==> src/rtl/bitwise_seq_pkg.sv <==
// Shared definitions for the bitwise command sequencer: opcodes, FSM states,
// pad bit positions and the MIX helper used by the datapath.
package bitwise_seq_pkg;

  localparam logic [2:0] OP_LOAD = 3'd0;
  localparam logic [2:0] OP_OR   = 3'd1;
  localparam logic [2:0] OP_AND  = 3'd2;
  localparam logic [2:0] OP_XOR  = 3'd3;
  localparam logic [2:0] OP_MIX  = 3'd4;
  localparam logic [2:0] OP_NOT  = 3'd5;
  localparam logic [2:0] OP_CLR  = 3'd6;
  localparam logic [2:0] OP_RSVD = 3'd7;

  typedef enum logic [0:0] {
    ST_IDLE = 1'b0,
    ST_EXEC = 1'b1
  } state_t;

  // uio_in fields
  localparam int UIO_VALID = 7;
  localparam int UIO_OP_HI = 6;
  localparam int UIO_OP_LO = 4;

  // uio_out fields
  localparam int UIO_READY = 0;
  localparam int UIO_BUSY  = 1;
  localparam int UIO_DONE  = 2;
  localparam int UIO_ERR   = 3;

  localparam logic [7:0] UIO_OE_MASK = 8'h0F;

  // MIX: OR on the low seven bits, XOR on the top bit
  function automatic logic [7:0] mix_bits(input logic [7:0] a, input logic [7:0] b);
    return {a[7] ^ b[7], a[6:0] | b[6:0]};
  endfunction

endpackage

==> src/rtl/bitwise_seq_if.sv <==
// Pad bundle of the tile: command inputs and status/accumulator outputs.
interface bitwise_seq_if;

  logic [7:0] ui_in;
  logic [7:0] uio_in;
  logic [7:0] uo_out;
  logic [7:0] uio_out;
  logic [7:0] uio_oe;

  modport master (
    output ui_in,
    output uio_in,
    input  uo_out,
    input  uio_out,
    input  uio_oe
  );

  modport slave (
    input  ui_in,
    input  uio_in,
    output uo_out,
    output uio_out,
    output uio_oe
  );

endinterface

==> src/rtl/bitwise_alu.sv <==
// Shared 8-bit bitwise datapath: applies one opcode to the accumulator and
// flags the reserved opcode as illegal.
module bitwise_alu
  import bitwise_seq_pkg::*;
(
  input  logic [2:0] op,
  input  logic [7:0] acc,
  input  logic [7:0] d,
  output logic [7:0] res,
  output logic       illegal
);

  // Opcode decode; unknown/reserved codes leave the accumulator untouched
  always_comb begin
    res     = acc;
    illegal = 1'b0;
    case (op)
      OP_LOAD: res = d;
      OP_OR:   res = acc | d;
      OP_AND:  res = acc & d;
      OP_XOR:  res = acc ^ d;
      OP_MIX:  res = mix_bits(acc, d);
      OP_NOT:  res = ~acc;
      OP_CLR:  res = 8'h00;
      OP_RSVD: begin
        res     = acc;
        illegal = 1'b1;
      end
      default: begin
        res     = acc;
        illegal = 1'b1;
      end
    endcase
  end

endmodule

==> src/rtl/tt_um_bitwise_sequencer.sv <==
// Command-queued sequencer: commands land in a small FIFO and are applied in
// order to an 8-bit accumulator, each one holding the datapath EXEC_CYCLES cycles.
module tt_um_bitwise_sequencer
  import bitwise_seq_pkg::*;
#(
  parameter int DEPTH       = 4,
  parameter int EXEC_CYCLES = 4
) (
  input  logic          clk,
  input  logic          rst_n,
  input  logic          ena,
  bitwise_seq_if.slave  pads
);

  localparam int PTR_W = (DEPTH > 1) ? $clog2(DEPTH) : 1;
  localparam int CNT_W = PTR_W + 1;
  localparam int TMR_W = (EXEC_CYCLES > 1) ? $clog2(EXEC_CYCLES) : 1;
  localparam logic [CNT_W-1:0] FULL_CNT = CNT_W'(DEPTH);
  localparam logic [TMR_W-1:0] RELOAD   = TMR_W'(EXEC_CYCLES - 1);

  logic [10:0]      mem [DEPTH];
  logic [PTR_W-1:0] wr_ptr;
  logic [PTR_W-1:0] rd_ptr;
  logic [CNT_W-1:0] count;
  state_t           state;
  logic [TMR_W-1:0] cnt;
  logic [7:0]       acc;
  logic             err;
  logic             done;

  logic             cmd_valid_s;
  logic             ready_s;
  logic             busy_s;
  logic             push_s;
  logic             commit_s;
  logic [10:0]      head_s;
  logic [7:0]       alu_res_s;
  logic             alu_illegal_s;
  logic [7:0]       uio_out_s;
  logic             unused_bits;

  // Handshake and commit qualifiers, all derived from registered state
  always_comb begin
    cmd_valid_s = pads.uio_in[UIO_VALID];
    ready_s     = (count != FULL_CNT);
    busy_s      = (state == ST_EXEC) | (count != {CNT_W{1'b0}});
    push_s      = ena & cmd_valid_s & ready_s;
    commit_s    = ena & (state == ST_EXEC) & (cnt == {TMR_W{1'b0}});
    head_s      = mem[rd_ptr];
  end

  assign unused_bits = &{1'b0, pads.uio_in[3:0]};

  bitwise_alu u_alu (
    .op      (head_s[10:8]),
    .acc     (acc),
    .d       (head_s[7:0]),
    .res     (alu_res_s),
    .illegal (alu_illegal_s)
  );

  // Command FIFO: storage, pointers and occupancy; a same-edge pop does not
  // make room for that edge's push because ready looks at the old count
  always_ff @(posedge clk or negedge rst_n) begin
    if (!rst_n) begin
      for (int i = 0; i < DEPTH; i++) begin
        mem[i] <= 11'h000;
      end
      wr_ptr <= {PTR_W{1'b0}};
      rd_ptr <= {PTR_W{1'b0}};
      count  <= {CNT_W{1'b0}};
    end else if (ena) begin
      if (push_s) begin
        mem[wr_ptr] <= {pads.uio_in[UIO_OP_HI:UIO_OP_LO], pads.ui_in};
        wr_ptr      <= wr_ptr + {{(PTR_W-1){1'b0}}, 1'b1};
      end
      if (commit_s) begin
        rd_ptr <= rd_ptr + {{(PTR_W-1){1'b0}}, 1'b1};
      end
      count <= count + {{PTR_W{1'b0}}, push_s} - {{PTR_W{1'b0}}, commit_s};
    end
  end

  // Sequencer FSM with execution timer, accumulator, sticky error and done pulse
  always_ff @(posedge clk or negedge rst_n) begin
    if (!rst_n) begin
      state <= ST_IDLE;
      cnt   <= {TMR_W{1'b0}};
      acc   <= 8'h00;
      err   <= 1'b0;
      done  <= 1'b0;
    end else if (ena) begin
      done <= 1'b0;
      case (state)
        ST_IDLE: begin
          if (count != {CNT_W{1'b0}}) begin
            state <= ST_EXEC;
            cnt   <= RELOAD;
          end
        end
        ST_EXEC: begin
          if (cnt != {TMR_W{1'b0}}) begin
            cnt <= cnt - {{(TMR_W-1){1'b0}}, 1'b1};
          end else begin
            acc <= alu_res_s;
            if (head_s[10:8] == OP_CLR) begin
              err <= 1'b0;
            end else if (alu_illegal_s) begin
              err <= 1'b1;
            end
            // Decide on what is left after this pop; a push landing now
            // restarts from IDLE instead of chaining
            if (count > {{(CNT_W-1){1'b0}}, 1'b1}) begin
              cnt <= RELOAD;
            end else begin
              state <= ST_IDLE;
              done  <= ~push_s;
            end
          end
        end
        default: begin
          state <= ST_IDLE;
          cnt   <= {TMR_W{1'b0}};
        end
      endcase
    end
  end

  // Status byte assembly
  always_comb begin
    uio_out_s            = 8'h00;
    uio_out_s[UIO_READY] = ready_s;
    uio_out_s[UIO_BUSY]  = busy_s;
    uio_out_s[UIO_DONE]  = done;
    uio_out_s[UIO_ERR]   = err;
  end

  assign pads.uo_out  = acc;
  assign pads.uio_out = uio_out_s;
  assign pads.uio_oe  = UIO_OE_MASK;

endmodule

==> src/flat_wrapper.sv <==
// flat-port wrapper written by rule: the top's interface ports become plain ports
module tt_um_bitwise_sequencer_flat import bitwise_seq_pkg::*;
#(
  parameter int DEPTH       = 4,
  parameter int EXEC_CYCLES = 4
)
  (clk, rst_n, ena, pads_ui_in, pads_uio_in, pads_uo_out, pads_uio_out, pads_uio_oe);
  bitwise_seq_if pads_i ();
  input  logic clk;
  input  logic rst_n;
  input  logic ena;
  input wire logic [$bits(pads_i.ui_in)-1:0] pads_ui_in;
  input wire logic [$bits(pads_i.uio_in)-1:0] pads_uio_in;
  output wire logic [$bits(pads_i.uo_out)-1:0] pads_uo_out;
  output wire logic [$bits(pads_i.uio_out)-1:0] pads_uio_out;
  output wire logic [$bits(pads_i.uio_oe)-1:0] pads_uio_oe;
  assign pads_i.ui_in = pads_ui_in;
  assign pads_i.uio_in = pads_uio_in;
  assign pads_uo_out = pads_i.uo_out;
  assign pads_uio_out = pads_i.uio_out;
  assign pads_uio_oe = pads_i.uio_oe;
  tt_um_bitwise_sequencer #(.DEPTH(DEPTH), .EXEC_CYCLES(EXEC_CYCLES)) u_core (.clk(clk), .rst_n(rst_n), .ena(ena), .pads(pads_i));
endmodule
==> config.mk <==
export PLATFORM = asap7
export DESIGN_NAME = tt_um_bitwise_sequencer_flat
export DESIGN_NICKNAME = d
export VERILOG_FILES = /design/src/rtl/bitwise_seq_pkg.sv /design/src/rtl/bitwise_seq_if.sv /design/src/rtl/bitwise_alu.sv /design/src/rtl/tt_um_bitwise_sequencer.sv /design/src/flat_wrapper.sv
export SDC_FILE = /design/constraint.sdc
export NUM_CORES = 1
export LEC_CHECK = 0
export ABC_AREA = 1
export BUFFER_PORTS_ARGS = -buffer_cell BUFx2_ASAP7_75t_R
export CAP_MARGIN = 20
export CORE_MARGIN = 1.5
export CORE_UTILIZATION = 55
export CORNER = TC
export DETAILED_ROUTE_END_ITERATION = 10
export GPL_TIMING_DRIVEN = 0
export PLACE_DENSITY = 0.85
export SYNTH_ARGS = -nofsm -noshare
export SYNTH_HDL_FRONTEND = slang
export SYNTH_SLANG_ARGS = --single-unit
==> constraint.sdc <==
# times in ps, capacitances in fF
create_clock -name clk -period 640 [get_ports clk]
set_input_delay 128 -clock clk [delete_from_list [all_inputs] [get_ports clk]]
set_output_delay 128 -clock clk [all_outputs]
set_load 2 [all_outputs]
==> results of run 1 <==
-- power groups by stage --
stage                     clock [mW]  combinational, mW  sequential [mW]
after floorplan                    0              0.490            0.259
after global placement             0              0.544            0.265
after detailed placement           0              0.554            0.267
after CTS                     0.0788              0.555            0.262
after global routing          0.0823              0.582            0.266
final                         0.0785              0.554            0.263
-- worst max-delay path by stage --
| stage | slack (ps) | depth (start not counted) | end |
|---|---|---|---|
| 3_5_place_dp | 229 | 9 | u_core.count[2] |
| 5_1_grt | 250 | 4 | pads_uio_out[0] |
| 6_report | 262 | 4 | pads_uio_out[0] |
| 3_3_place_gp | 234 | 9 | u_core.count[2] |
| 4_1_cts | 263 | 4 | pads_uio_out[0] |
| 2_1_floorplan | 267 | 8 | u_core.count[2] |
-- sequential cells by signal, summed over array words and instances, names as in the netlist --
register	count
u_core.err	1
u_core.mem	44
u_core.wr_ptr	2
u_core.cnt	2
u_core.count	3
u_core.pads.uo_out	8
u_core.rd_ptr	2
u_core.done	1
u_core.state	1
-- placed cells by master (no fill, tap or decap), types with 2 or more instances in the layout --
cell / synthesis / routed
INVx4_ASAP7_75t_R: 0 / 4
NOR2x1_ASAP7_75t_R: 108 / 108
AND3x1_ASAP7_75t_R: 6 / 6
OAI21x1_ASAP7_75t_R: 27 / 27
INVx2_ASAP7_75t_R: 2 / 2
OR3x1_ASAP7_75t_R: 3 / 3
NOR2x2_ASAP7_75t_R: 3 / 3
DFFASRHQNx1_ASAP7_75t_R: 64 / 64
BUFx3_ASAP7_75t_R: 8 / 8
NOR3x1_ASAP7_75t_R: 15 / 15
XOR2x2_ASAP7_75t_R: 12 / 12
NAND3x1_ASAP7_75t_R: 9 / 9
AO21x1_ASAP7_75t_R: 51 / 51
AOI21x1_ASAP7_75t_R: 32 / 32
TIEHIx1_ASAP7_75t_R: 1 / 68
AOI211x1_ASAP7_75t_R: 3 / 3
OAI22x1_ASAP7_75t_R: 7 / 7
INVx1_ASAP7_75t_R: 33 / 33
TIELOx1_ASAP7_75t_R: 1 / 8
AND4x1_ASAP7_75t_R: 6 / 6
OR2x2_ASAP7_75t_R: 5 / 5
BUFx2_ASAP7_75t_R: 24 / 59
BUFx6f_ASAP7_75t_R: 2 / 2
NAND2x1_ASAP7_75t_R: 29 / 29
-- cell families after synthesis --
group / Yosys count
other: 2
xor gates and xnor gates: 12
AOI/OAI and AO/OA: 120
DFF: 64
buffers and inverters: 70
and+or+nand+nor: 187
adders and majority gates: 1
-- final cells by class --
type	count	area, um2
clock inverter	5	0.4666
fill	569	37.50
sequential	64	24.26
tap	76	2.216
multi-input combinational	320	33.48
clock buffer	11	1.035
timing repair buffer	26	1.895
tie	76	3.324
inverter	35	1.560
buffer	35	2.858
-- worst max-delay path: cells and delay by family (launching register included) --
| family | cells | cell delay, ps |
|---|---|---|
| flops | 1 | 84 |
| simple gates | 1 | 35 |
| buf+inv | 3 | 64 |
-- metal layers --
metal  wire (um)  GRT usage [%]  vias to the layer above  share of wire, %
M2           414          18.62                     2308                35
M5            28          1.913                        0               2.4
M4           137          2.057                       31                12
M1             -              -                     1621                 -
M7             0              0                        -                 0
M6             0              0                        0                 0
M3           597          16.49                      261                51
==> out/summary.json, run 1 <==
{
  "num_rows": {"value": 38},
  "synth_top_cell_area_share": {"value": 38.98, "unit": "%"},
  "synthMostInstantiatedCell": {"value": "NOR2x1_ASAP7_75t_R"},
  "timing.critical_path.fanout_max": {"value": 5},
  "total_power": {"value": 0.8956, "unit": "mW"},
  "yosys.area_share.xor_xnor": {"value": 3.092, "unit": "%"},
  "layout.cell_area.non_filler": {"value": 71.09, "unit": "um2"},
  "maximum_number_of_pins_on_one_net_before_global_route_repair": {"value": 65},
  "syn-mean-instance-area": {"value": 0.1365, "unit": "um2"},
  "vias": {"value": 4221},
  "layout.nets": {"value": 587},
  "cap_viol_max_count": {"value": 0},
  "worstPathArrival": {"value": 250, "unit": "ps"},
  "netlist.top_cell.by_area": {"value": "DFFASRHQNx1_ASAP7_75t_R"},
  "critical_path_s_slowest_cell": {"value": "DFFASRHQNx1_ASAP7_75t_R"},
  "die_h": {"value": 13.64, "unit": "um"},
  "timing.hold.ws": {"value": 66.54, "unit": "ps"},
  "critical_path.cell_chain": {"value": "INVx1, OR3x1, BUFx2, BUFx2"},
  "worstReg2RegStart": {"value": "u_core.rd_ptr[0]"},
  "grt_setup_unrepaired": {"value": "no"},
  "setup_viol_count_final": {"value": 0},
  "sw_share": {"value": 50.06, "unit": "%"},
  "p_int": {"value": 0.4472, "unit": "mW"},
  "fin_crit": {"value": 377.6, "unit": "ps"},
  "dpl_worst_slack": {"value": 229.3, "unit": "ps"},
  "p_switching": {"value": 0.4484, "unit": "mW"},
  "final_max_slew_viol_count": {"value": 0},
  "global_route_wire_length_before_repair": {"value": 1925, "unit": "um"},
  "kind_of_end_point_of_the_critical_path": {"value": "primary output"},
  "cts.path.max_buffers": {"value": 2},
  "resize_count_post_cts": {"value": 0},
  "syn-instance-count": {"value": 456},
  "critical_path.startpoint": {"value": "u_core.count[1]"},
  "die_width": {"value": 13.64, "unit": "um"},
  "drive_gt1_share": {"value": 17.66, "unit": "%"},
  "finish.utilization": {"value": 65.47, "unit": "%"},
  "cell_count_after_placement": {"value": 632},
  "clockRootBuffer": {"value": "BUFx2_ASAP7_75t_R"},
  "core": {"value": 108.6, "unit": "um2"},
  "synth_seq_area_share": {"value": 38.98, "unit": "%"},
  "clk_pin_slew_worst_paths": {"value": 38, "unit": "ps"},
  "cp-start-kind": {"value": "register"},
  "power.share.combinational": {"value": 61.9, "unit": "%"},
  "fin_worst_skew": {"value": 6.452, "unit": "ps"},
  "power.leakage": {"value": 43.16, "unit": "nW"},
  "tritoncts": {"value": "built"},
  "ys_types": {"value": 28},
  "sequentialPowerShare": {"value": 29.3, "unit": "%"},
  "postSynthRegisterBits": {"value": 64},
  "finalNonFillerCells": {"value": 648},
  "post_synthesis_to_final_layout_area_growth": {"value": 14.22, "unit": "%"},
  "fin_crit_sh": {"value": 59.00, "unit": "%"},
  "wirelength": {"value": 1178, "unit": "um"},
  "synth.area.top_cells": {"value": "DFFASRHQNx1_ASAP7_75t_R 39%, NOR2x1_ASAP7_75t_R 15%, AO21x1_ASAP7_75t_R 7.2%, AOI21x1_ASAP7_75t_R 6.0%, OAI21x1_ASAP7_75t_R 5.1%"},
  "synth_common_cells": {"value": "108 x NOR2x1_ASAP7_75t_R, 64 x DFFASRHQNx1_ASAP7_75t_R, 51 x AO21x1_ASAP7_75t_R"},
  "drt_first_iter_violations": {"value": 76},
  "clock_latency_late_sink": {"value": 65, "unit": "ps"},
  "whs_endpoint": {"value": "u_core.done"},
  "hold_fix_buffers_cts": {"value": 0},
  "vdd_ir_drop_max": {"value": 4897, "unit": "uV"},
  "drt_pre_antenna_iters": {"value": 3},
  "route.detailed.vias_per_inst": {"value": 6.514},
  "timing.hold.worst_path_depth": {"value": 2},
  "synth_compound_gate_area_share": {"value": 20.71, "unit": "%"},
  "power.clock.fraction": {"value": 8.8, "unit": "%"},
  "gr-total-overflow": {"value": 0},
  "globalRouteTotalUtil": {"value": 8.040, "unit": "%"},
  "max_freq": {"value": 2.648, "unit": "GHz"},
  "finalWeightedCongestion": {"value": 0.5230},
  "first_global_vias": {"value": 4005},
  "numClockSinks": {"value": 64},
  "syn_area": {"value": 62.24, "unit": "um2"},
  "p_per_area": {"value": 12600, "unit": "nW/um2"},
  "main_combinational_cell_family_by_area_after_synthesis": {"value": "simple AND/OR/NAND/NOR gates"},
  "hpwl": {"value": 886, "unit": "um"},
  "cts-buffers-inserted": {"value": 9},
  "critPathKind": {"value": "reg2out"},
  "startpoint_of_the_most_critical_hold_path": {"value": "u_core.done"},
  "run_status": {"value": "finished, final reports clean"},
  "post_dp_cell_area": {"value": 69.59, "unit": "um2"},
  "critical_path.reg2reg.endpoint": {"value": "u_core.pads.uo_out[6]"},
  "detail_route.wl_per_cell": {"value": 1.818, "unit": "um"},
  "place.port_buffers": {"value": 26},
  "drcViolationCount": {"value": 0},
  "synth_flop_cell": {"value": "DFFASRHQNx1_ASAP7_75t_R"},
  "max_slew.worst_pin.slew": {"value": 310.1, "unit": "ps"},
  "route.antenna.remaining_nets": {"value": 0},
  "cpPeakStageDelay": {"value": 84, "unit": "ps"},
  "synthSimpleGateAreaFrac": {"value": 29.66, "unit": "%"},
  "timing.critical_path.required": {"value": 512, "unit": "ps"},
  "totalNegativeSetupSlack": {"value": 0, "unit": "ps"},
  "synth_fa_ha_area_share": {"value": 0.3279, "unit": "%"},
  "floorplan.initialDensity": {"value": 57.32, "unit": "%"},
  "htree_levels": {"value": 3},
  "reg_to_reg_setup_timing_slack": {"value": 299, "unit": "ps"},
  "critical_path_s_most_frequent_cell": {"value": "BUFx2_ASAP7_75t_R"},
  "report.final.hold_viol_count": {"value": 0},
  "dieArea": {"value": 186.0, "unit": "um2"},
  "num_io_pins": {"value": 43},
  "worst-r2r-cell-count": {"value": 10},
  "slew_limit_headroom": {"value": 3.098, "unit": "%"},
  "cts_setup_buffers": {"value": 0},
  "diodes": {"value": 0},
  "asyncSetResetFlopFracSynth": {"value": 100.0, "unit": "%"},
  "number_of_warnings_reported_in_the_yosys_synthesis_log": {"value": 1},
  "finalWorstSetupSlack": {"value": 262.4, "unit": "ps"},
  "hold_class": {"value": "reg2reg"}
}
Power figures use the tool's default switching activity.
==> inputs of run 2 (changes only) <==
- ABC_AREA: 1 -> 0
- PLACE_DENSITY: 0.85 -> 0.86
- clock period: 640 -> 390 ps (I/O delays scaled with it)
==> out/summary.json, run 2 <==
{
  "clk_pin_slew_worst_paths": {"value": 39, "unit": "ps"},
  "worstReg2RegStart": {"value": "u_core.state"},
  "cts.path.max_buffers": {"value": 2},
  "fin_crit_sh": {"value": 95.21, "unit": "%"},
  "vdd_ir_drop_max": {"value": 6301, "unit": "uV"},
  "synthMostInstantiatedCell": {"value": "AO21x1_ASAP7_75t_R"},
  "ys_types": {"value": 35},
  "kind_of_end_point_of_the_critical_path": {"value": "register"},
  "syn_area": {"value": 54.76, "unit": "um2"},
  "maximum_number_of_pins_on_one_net_before_global_route_repair": {"value": 65},
  "postSynthRegisterBits": {"value": 64},
  "syn-mean-instance-area": {"value": 0.1401, "unit": "um2"},
  "clock_latency_late_sink": {"value": 66, "unit": "ps"},
  "num_rows": {"value": 36},
  "sw_share": {"value": 40.92, "unit": "%"},
  "whs_endpoint": {"value": "u_core.state"},
  "p_switching": {"value": 0.5126, "unit": "mW"},
  "p_int": {"value": 0.7399, "unit": "mW"},
  "report.final.hold_viol_count": {"value": 0},
  "detail_route.wl_per_cell": {"value": 1.752, "unit": "um"},
  "final.fill_count": {"value": 532},
  "hold_fix_buffers_cts": {"value": 0},
  "critical_path.reg2reg.endpoint": {"value": "u_core.count[2]"},
  "sequentialPowerShare": {"value": 32.7, "unit": "%"},
  "number_of_warnings_reported_in_the_yosys_synthesis_log": {"value": 1},
  "cts-buffers-inserted": {"value": 9},
  "synth_seq_area_share": {"value": 44.30, "unit": "%"},
  "synth_flop_cell": {"value": "DFFASRHQNx1_ASAP7_75t_R"},
  "global_route_wire_length_before_repair": {"value": 1643, "unit": "um"},
  "drive_gt1_share": {"value": 27.56, "unit": "%"},
  "totalNegativeSetupSlack": {"value": 0, "unit": "ps"},
  "diodes": {"value": 0},
  "dieArea": {"value": 168.4, "unit": "um2"},
  "max_slew.worst_pin.slew": {"value": 308.6, "unit": "ps"},
  "wl_m4": {"value": 116, "unit": "um"},
  "asyncSetResetFlopFracSynth": {"value": 100.0, "unit": "%"},
  "route.antenna.remaining_nets": {"value": 0},
  "timing.hold.worst_path_depth": {"value": 2},
  "dpl_worst_slack": {"value": 4.555, "unit": "ps"},
  "layout.nets": {"value": 523},
  "fin_crit": {"value": 371.3, "unit": "ps"},
  "power.clock.fraction": {"value": 10.1, "unit": "%"},
  "setup_viol_count_final": {"value": 0},
  "netlist.top_cell.by_area": {"value": "DFFASRHQNx1_ASAP7_75t_R"},
  "route.detailed.vias_per_inst": {"value": 6.436},
  "route.m3.wl": {"value": 524, "unit": "um"},
  "first_global_vias": {"value": 3504},
  "worst-r2r-cell-count": {"value": 10},
  "hpwl": {"value": 755.7, "unit": "um"},
  "power.leakage": {"value": 40.98, "unit": "nW"},
  "startpoint_of_the_most_critical_hold_path": {"value": "ena"},
  "gr-total-overflow": {"value": 0},
  "core": {"value": 96.58, "unit": "um2"},
  "max_freq": {"value": 2.693, "unit": "GHz"},
  "synth.area.top_cells": {"value": "DFFASRHQNx1_ASAP7_75t_R 44%, AO21x1_ASAP7_75t_R 12%, NOR2x1_ASAP7_75t_R 7.8%, BUFx2_ASAP7_75t_R 3.9%, OA211x2_ASAP7_75t_R 3.8%"},
  "globalRouteTotalUtil": {"value": 7.603, "unit": "%"},
  "layout_common_cells": {"value": "75 x AO21x1_ASAP7_75t_R, 68 x TIEHIx1_ASAP7_75t_R, 64 x DFFASRHQNx1_ASAP7_75t_R"},
  "fin_worst_skew": {"value": 6.124, "unit": "ps"},
  "tritoncts": {"value": "built"},
  "hold_class": {"value": "in2reg"},
  "drt_first_iter_violations": {"value": 84},
  "place.port_buffers": {"value": 25},
  "final_max_slew_viol_count": {"value": 0},
  "die_width": {"value": 12.98, "unit": "um"},
  "timing.critical_path.fanout_max": {"value": 10},
  "max_flop_register": {"value": "u_core.mem"},
  "clockRootBuffer": {"value": "BUFx2_ASAP7_75t_R"},
  "cell_count_after_placement": {"value": 562},
  "power.share.combinational": {"value": 57.1, "unit": "%"},
  "drt_pre_antenna_iters": {"value": 3},
  "cp-start-kind": {"value": "register"},
  "multi_input_comb_area": {"value": 25.34, "unit": "um2"},
  "finalNonFillerCells": {"value": 580},
  "slew_limit_headroom": {"value": 3.565, "unit": "%"},
  "p_per_area": {"value": 19690, "unit": "nW/um2"},
  "finalWorstSetupSlack": {"value": 18.70, "unit": "ps"},
  "routedLengthm2": {"value": 347, "unit": "um"},
  "critPathKind": {"value": "reg2reg"},
  "cap_viol_max_count": {"value": 0},
  "synth_top_cell_area_share": {"value": 44.30, "unit": "%"},
  "seq_area": {"value": 24.26, "unit": "um2"},
  "syn-instance-count": {"value": 391},
  "htree_levels": {"value": 3},
  "finalWeightedCongestion": {"value": 0.5246},
  "reg_to_reg_setup_timing_slack": {"value": 19, "unit": "ps"},
  "finish.utilization": {"value": 65.85, "unit": "%"},
  "die_h": {"value": 12.98, "unit": "um"},
  "largest_reg_flops": {"value": 44},
  "synth_common_cells": {"value": "75 x AO21x1_ASAP7_75t_R, 64 x DFFASRHQNx1_ASAP7_75t_R, 49 x NOR2x1_ASAP7_75t_R"},
  "vias": {"value": 3733},
  "timing.critical_path.required": {"value": 445, "unit": "ps"},
  "run_status": {"value": "finished, final reports clean"},
  "wirelength": {"value": 1016, "unit": "um"},
  "floorplan.initialDensity": {"value": 56.70, "unit": "%"},
  "num_io_pins": {"value": 43},
  "worstPathArrival": {"value": 426, "unit": "ps"},
  "post_synthesis_to_final_layout_area_growth": {"value": 16.14, "unit": "%"},
  "drcViolationCount": {"value": 0},
  "numClockSinks": {"value": 64},
  "grt_setup_unrepaired": {"value": "no"},
  "commonest_non_fill_non_tap_cell_in_the_layout": {"value": "AO21x1_ASAP7_75t_R"}
}
## run 2: critical path, cell delays in order, from the launching register on
cell                     delay, ps
DFFASRHQNx1_ASAP7_75t_R         79
INVx1_ASAP7_75t_R               26
AND3x1_ASAP7_75t_R              37
AND2x2_ASAP7_75t_R              35
BUFx3_ASAP7_75t_R               37
NAND2x1_ASAP7_75t_R             24
AOI21x1_ASAP7_75t_R             20
FAx1_ASAP7_75t_R                22
XNOR2x2_ASAP7_75t_R             31
AND2x2_ASAP7_75t_R              20
XNOR2x2_ASAP7_75t_R             28
## run 2: stage by stage
stage	cell area, um2	power, mW	hold WS [ps]
detailed placement	61.92	1.127	60.03
global placement	61.92	1.113	59.73
global route	63.60	1.300	23.80
CTS	63.41	1.250	27.20
finish	63.60	1.253	27.14
floorplan	58.00	1.036	56.84
## run 2: worst max path at each step
stage / from / to
3_5_place_dp: u_core.state / u_core.count[2]
3_3_place_gp: u_core.state / u_core.count[2]
6_report: u_core.state / u_core.count[2]
5_1_grt: u_core.state / u_core.count[2]
4_1_cts: u_core.state / u_core.count[2]
2_1_floorplan: u_core.state / u_core.count[2]
## run 2: final cells by class
| cell class | instances | area share, % |
|---|---|---|
| repair buffers | 27 | 3.141 |
| clock buffers | 10 | 1.353 |
| well taps | 72 | 3.301 |
| clock inverters | 6 | 0.9858 |
| inverters | 36 | 2.499 |
| plain buffers | 39 | 5.502 |
| multi-input cells | 250 | 39.84 |
| flip-flops and latches | 64 | 38.15 |
| tie cells | 76 | 5.227 |
## run 2: power by group through the flow
stage	combinational, mW	clock (mW)	sequential, mW
after floorplan	0.628	0	0.408
after global placement	0.697	0	0.415
after detailed placement	0.710	0	0.417
after CTS	0.712	0.128	0.410
after global routing	0.750	0.134	0.416
final	0.716	0.127	0.410
## run 2: timing repair
item | 4_1_cts | 5_1_grt
endpoints found under the setup margin | 0 | 1
endpoints found under the hold margin | 0 | 0
resized for setup | 0 | 1
setup buffers | 0 | 2
## run 2: per-layer routing
layer / vias up / share of wire [%] / GRT usage (%)
M1: 1441 / - / -
M2: 2027 / 34 / 16.82
M3: 234 / 52 / 16.04
M4: 31 / 11 / 1.763
M5: 0 / 2.8 / 2.425
M6: 0 / 0 / 0
M7: - / 0 / 0
## run 2: cell families (layout without fill, tap and decap cells)
kind of cell	Yosys count	count (layout)	share of synthesized area, %
AND/OR/NAND/NOR	103	103	16.91
AO/OA/AOI/OAI	139	139	26.94
XOR/XNOR	7	7	2.050
buffers and inverters	75	118	9.265
other	2	76	0.1597
flip-flops	64	64	44.30
adder cells (fa/ha/maj)	1	1	0.3727
==> inputs of run 3 (changes only) <==
--- a/config.mk
+++ b/config.mk
@@ -16,2 +16,3 @@
 export PLACE_DENSITY = 0.86
+export RECOVER_POWER = 100
 export SYNTH_ARGS = -nofsm -noshare
==> constraint.sdc (replaced) <==
# times in ps, capacitances in fF
create_clock -name clk -period 390 [get_ports clk]
set_input_delay 39 -clock clk [delete_from_list [all_inputs] [get_ports clk]]
set_output_delay 39 -clock clk [all_outputs]
set_load 2 [all_outputs]
==> out/summary.json, run 3 (synthesis gave the netlist of run 2 again) <==
{
  "run_status": {"value": "finished, final reports clean"},
  "layout.nets": {"value": 535},
  "power.leakage": {"value": 40.22, "unit": "nW"},
  "die_h": {"value": 12.98, "unit": "um"},
  "timing.critical_path.required": {"value": 444, "unit": "ps"},
  "drcViolationCount": {"value": 0},
  "largest_reg_flops": {"value": 44},
  "cts-buffers-inserted": {"value": 9},
  "dpl_worst_slack": {"value": 4.555, "unit": "ps"},
  "cap_viol_max_count": {"value": 0},
  "dieArea": {"value": 168.4, "unit": "um2"},
  "globalRouteTotalUtil": {"value": 7.653, "unit": "%"},
  "grt_setup_unrepaired": {"value": "no"},
  "first_global_vias": {"value": 3564},
  "post_synthesis_to_final_layout_area_growth": {"value": 16.59, "unit": "%"},
  "layout_common_cells": {"value": "81 x BUFx2_ASAP7_75t_R, 75 x AO21x1_ASAP7_75t_R, 68 x TIEHIx1_ASAP7_75t_R"},
  "p_per_area": {"value": 19430, "unit": "nW/um2"},
  "kind_of_end_point_of_the_critical_path": {"value": "register"},
  "clk_pin_slew_worst_paths": {"value": 39, "unit": "ps"},
  "critical_path.cell_chain": {"value": "INVx1, AND3x1, AND2x2, BUFx3, NAND2x1, AOI21x1, FAx1, XNOR2x2, AND2x2, XNOR2x2"},
  "hold_class": {"value": "in2reg"},
  "fin_crit": {"value": 370.5, "unit": "ps"},
  "critPathKind": {"value": "reg2reg"},
  "clockRootBuffer": {"value": "BUFx2_ASAP7_75t_R"},
  "drive_gt1_share": {"value": 28.85, "unit": "%"},
  "final_max_slew_viol_count": {"value": 0},
  "htree_levels": {"value": 3},
  "drt_first_iter_violations": {"value": 91},
  "vias": {"value": 3791},
  "finalWeightedCongestion": {"value": 0.5246},
  "gr-total-overflow": {"value": 0},
  "fin_crit_sh": {"value": 95.00, "unit": "%"},
  "maximum_number_of_pins_on_one_net_before_global_route_repair": {"value": 65},
  "worstPathArrival": {"value": 425, "unit": "ps"},
  "report.final.hold_viol_count": {"value": 0},
  "timing.critical_path.fanout_max": {"value": 10},
  "worstReg2RegStart": {"value": "u_core.state"},
  "diodes": {"value": 0},
  "finalWorstSetupSlack": {"value": 19.51, "unit": "ps"},
  "wirelength": {"value": 1021, "unit": "um"},
  "floorplan.initialDensity": {"value": 56.70, "unit": "%"},
  "critical_path.startpoint": {"value": "u_core.state"},
  "route.antenna.remaining_nets": {"value": 0},
  "die_width": {"value": 12.98, "unit": "um"},
  "fin_worst_skew": {"value": 5.944, "unit": "ps"},
  "worst-r2r-cell-count": {"value": 10},
  "route.detailed.vias_per_inst": {"value": 6.404},
  "max_flop_register": {"value": "u_core.mem"},
  "commonest_non_fill_non_tap_cell_in_the_layout": {"value": "BUFx2_ASAP7_75t_R"},
  "num_io_pins": {"value": 43},
  "drt_pre_antenna_iters": {"value": 3},
  "max_freq": {"value": 2.699, "unit": "GHz"},
  "hpwl": {"value": 755.7, "unit": "um"},
  "cp-start-kind": {"value": "register"},
  "clock_latency_late_sink": {"value": 65, "unit": "ps"},
  "tritoncts": {"value": "built"},
  "critical_path_s_slowest_cell": {"value": "DFFASRHQNx1_ASAP7_75t_R"},
  "setup_viol_count_final": {"value": 0},
  "vdd_ir_drop_max": {"value": 5768, "unit": "uV"},
  "core": {"value": 96.58, "unit": "um2"},
  "max_slew.worst_pin.slew": {"value": 283.0, "unit": "ps"},
  "cts.path.max_buffers": {"value": 2},
  "detail_route.wl_per_cell": {"value": 1.725, "unit": "um"},
  "place.port_buffers": {"value": 25},
  "reg_to_reg_setup_timing_slack": {"value": 20, "unit": "ps"},
  "slew_limit_headroom": {"value": 11.55, "unit": "%"},
  "cpPeakStageDelay": {"value": 79, "unit": "ps"},
  "global_route_wire_length_before_repair": {"value": 1659, "unit": "um"},
  "critical_path.reg2reg.endpoint": {"value": "u_core.count[2]"},
  "setup.worst_path.end": {"value": "u_core.count[2]"},
  "totalNegativeSetupSlack": {"value": 0, "unit": "ps"},
  "num_rows": {"value": 36},
  "numClockSinks": {"value": 64}
}
## run 3: timing repair
| item | CTS | global route |
|---|---|---|
| endpoints found under the hold margin | 45 | 0 |
| endpoints found under the setup margin | 0 | 1 |
| hold buffers | 12 | 0 |
| setup buffers | 0 | 2 |
| gates resized for setup | 0 | 1 |
## run 3: worst min-delay path by stage
stage | end | start | cells after the start
final | u_core.state | ena | 3
after detailed placement | u_core.pads.uo_out[3] | u_core.pads.uo_out[3] | 1
after floorplan | u_core.cnt[0] | rst_n | 0
after CTS | u_core.state | ena | 3
after global placement | u_core.pads.uo_out[4] | u_core.pads.uo_out[4] | 1
after global routing | u_core.state | ena | 3
## run 3: layout make-up
class / instances / area [um2]
buffer: 39 / 2.901
clock inverter: 6 / 0.6269
multi-input combinational: 250 / 25.33
timing repair buffer: 39 / 2.872
fill: 533 / 32.73
sequential: 64 / 24.26
tap: 72 / 2.100
inverter: 36 / 1.575
tie: 76 / 3.324
clock buffer: 10 / 0.8602
## run 3: layer usage
layer | wire length [um] | vias to the layer above | global-route usage [%]
M6 | 0 | 0 | 0
M1 | - | 1465 | -
M2 | 348 | 2075 | 16.80
M5 | 28 | 0 | 2.351
M3 | 532 | 219 | 16.39
M7 | 0 | - | 0
M4 | 111 | 32 | 1.691
## run 3: critical path, delay by kind of cell (launching register included)
family | cells | cell delay (ps)
AOI/OAI and AO/OA | 1 | 20
xor gates and xnor gates | 2 | 59
adders and majority gates | 1 | 22
buffers and inverters | 2 | 63
DFF | 1 | 79
and+or+nand+nor | 4 | 116
## run 3: power breakdown
part | switching (mW) | total [mW] | leakage, nW | internal, mW
clock network | 0.0830 | 0.126 | 1.71 | 0.0434
registers | 0.0795 | 0.409 | 11.3 | 0.329
logic | 0.348 | 0.705 | 27.2 | 0.357
## run 3: stage by stage
stage | instances | cell area, um2 | total power [mW] | util [%] | hold slack, ps
floorplan | 465 | 58.00 | 1.036 | - | 17.84
global placement | 562 | 61.92 | 1.113 | 64.12 | 59.73
detailed placement | 562 | 61.92 | 1.127 | 64.12 | 60.03
CTS | 590 | 64.28 | 1.252 | 66.56 | 3.697
global route | 592 | 63.85 | 1.287 | 66.11 | 0.6078
finish | 592 | 63.85 | 1.240 | 66.11 | 3.297
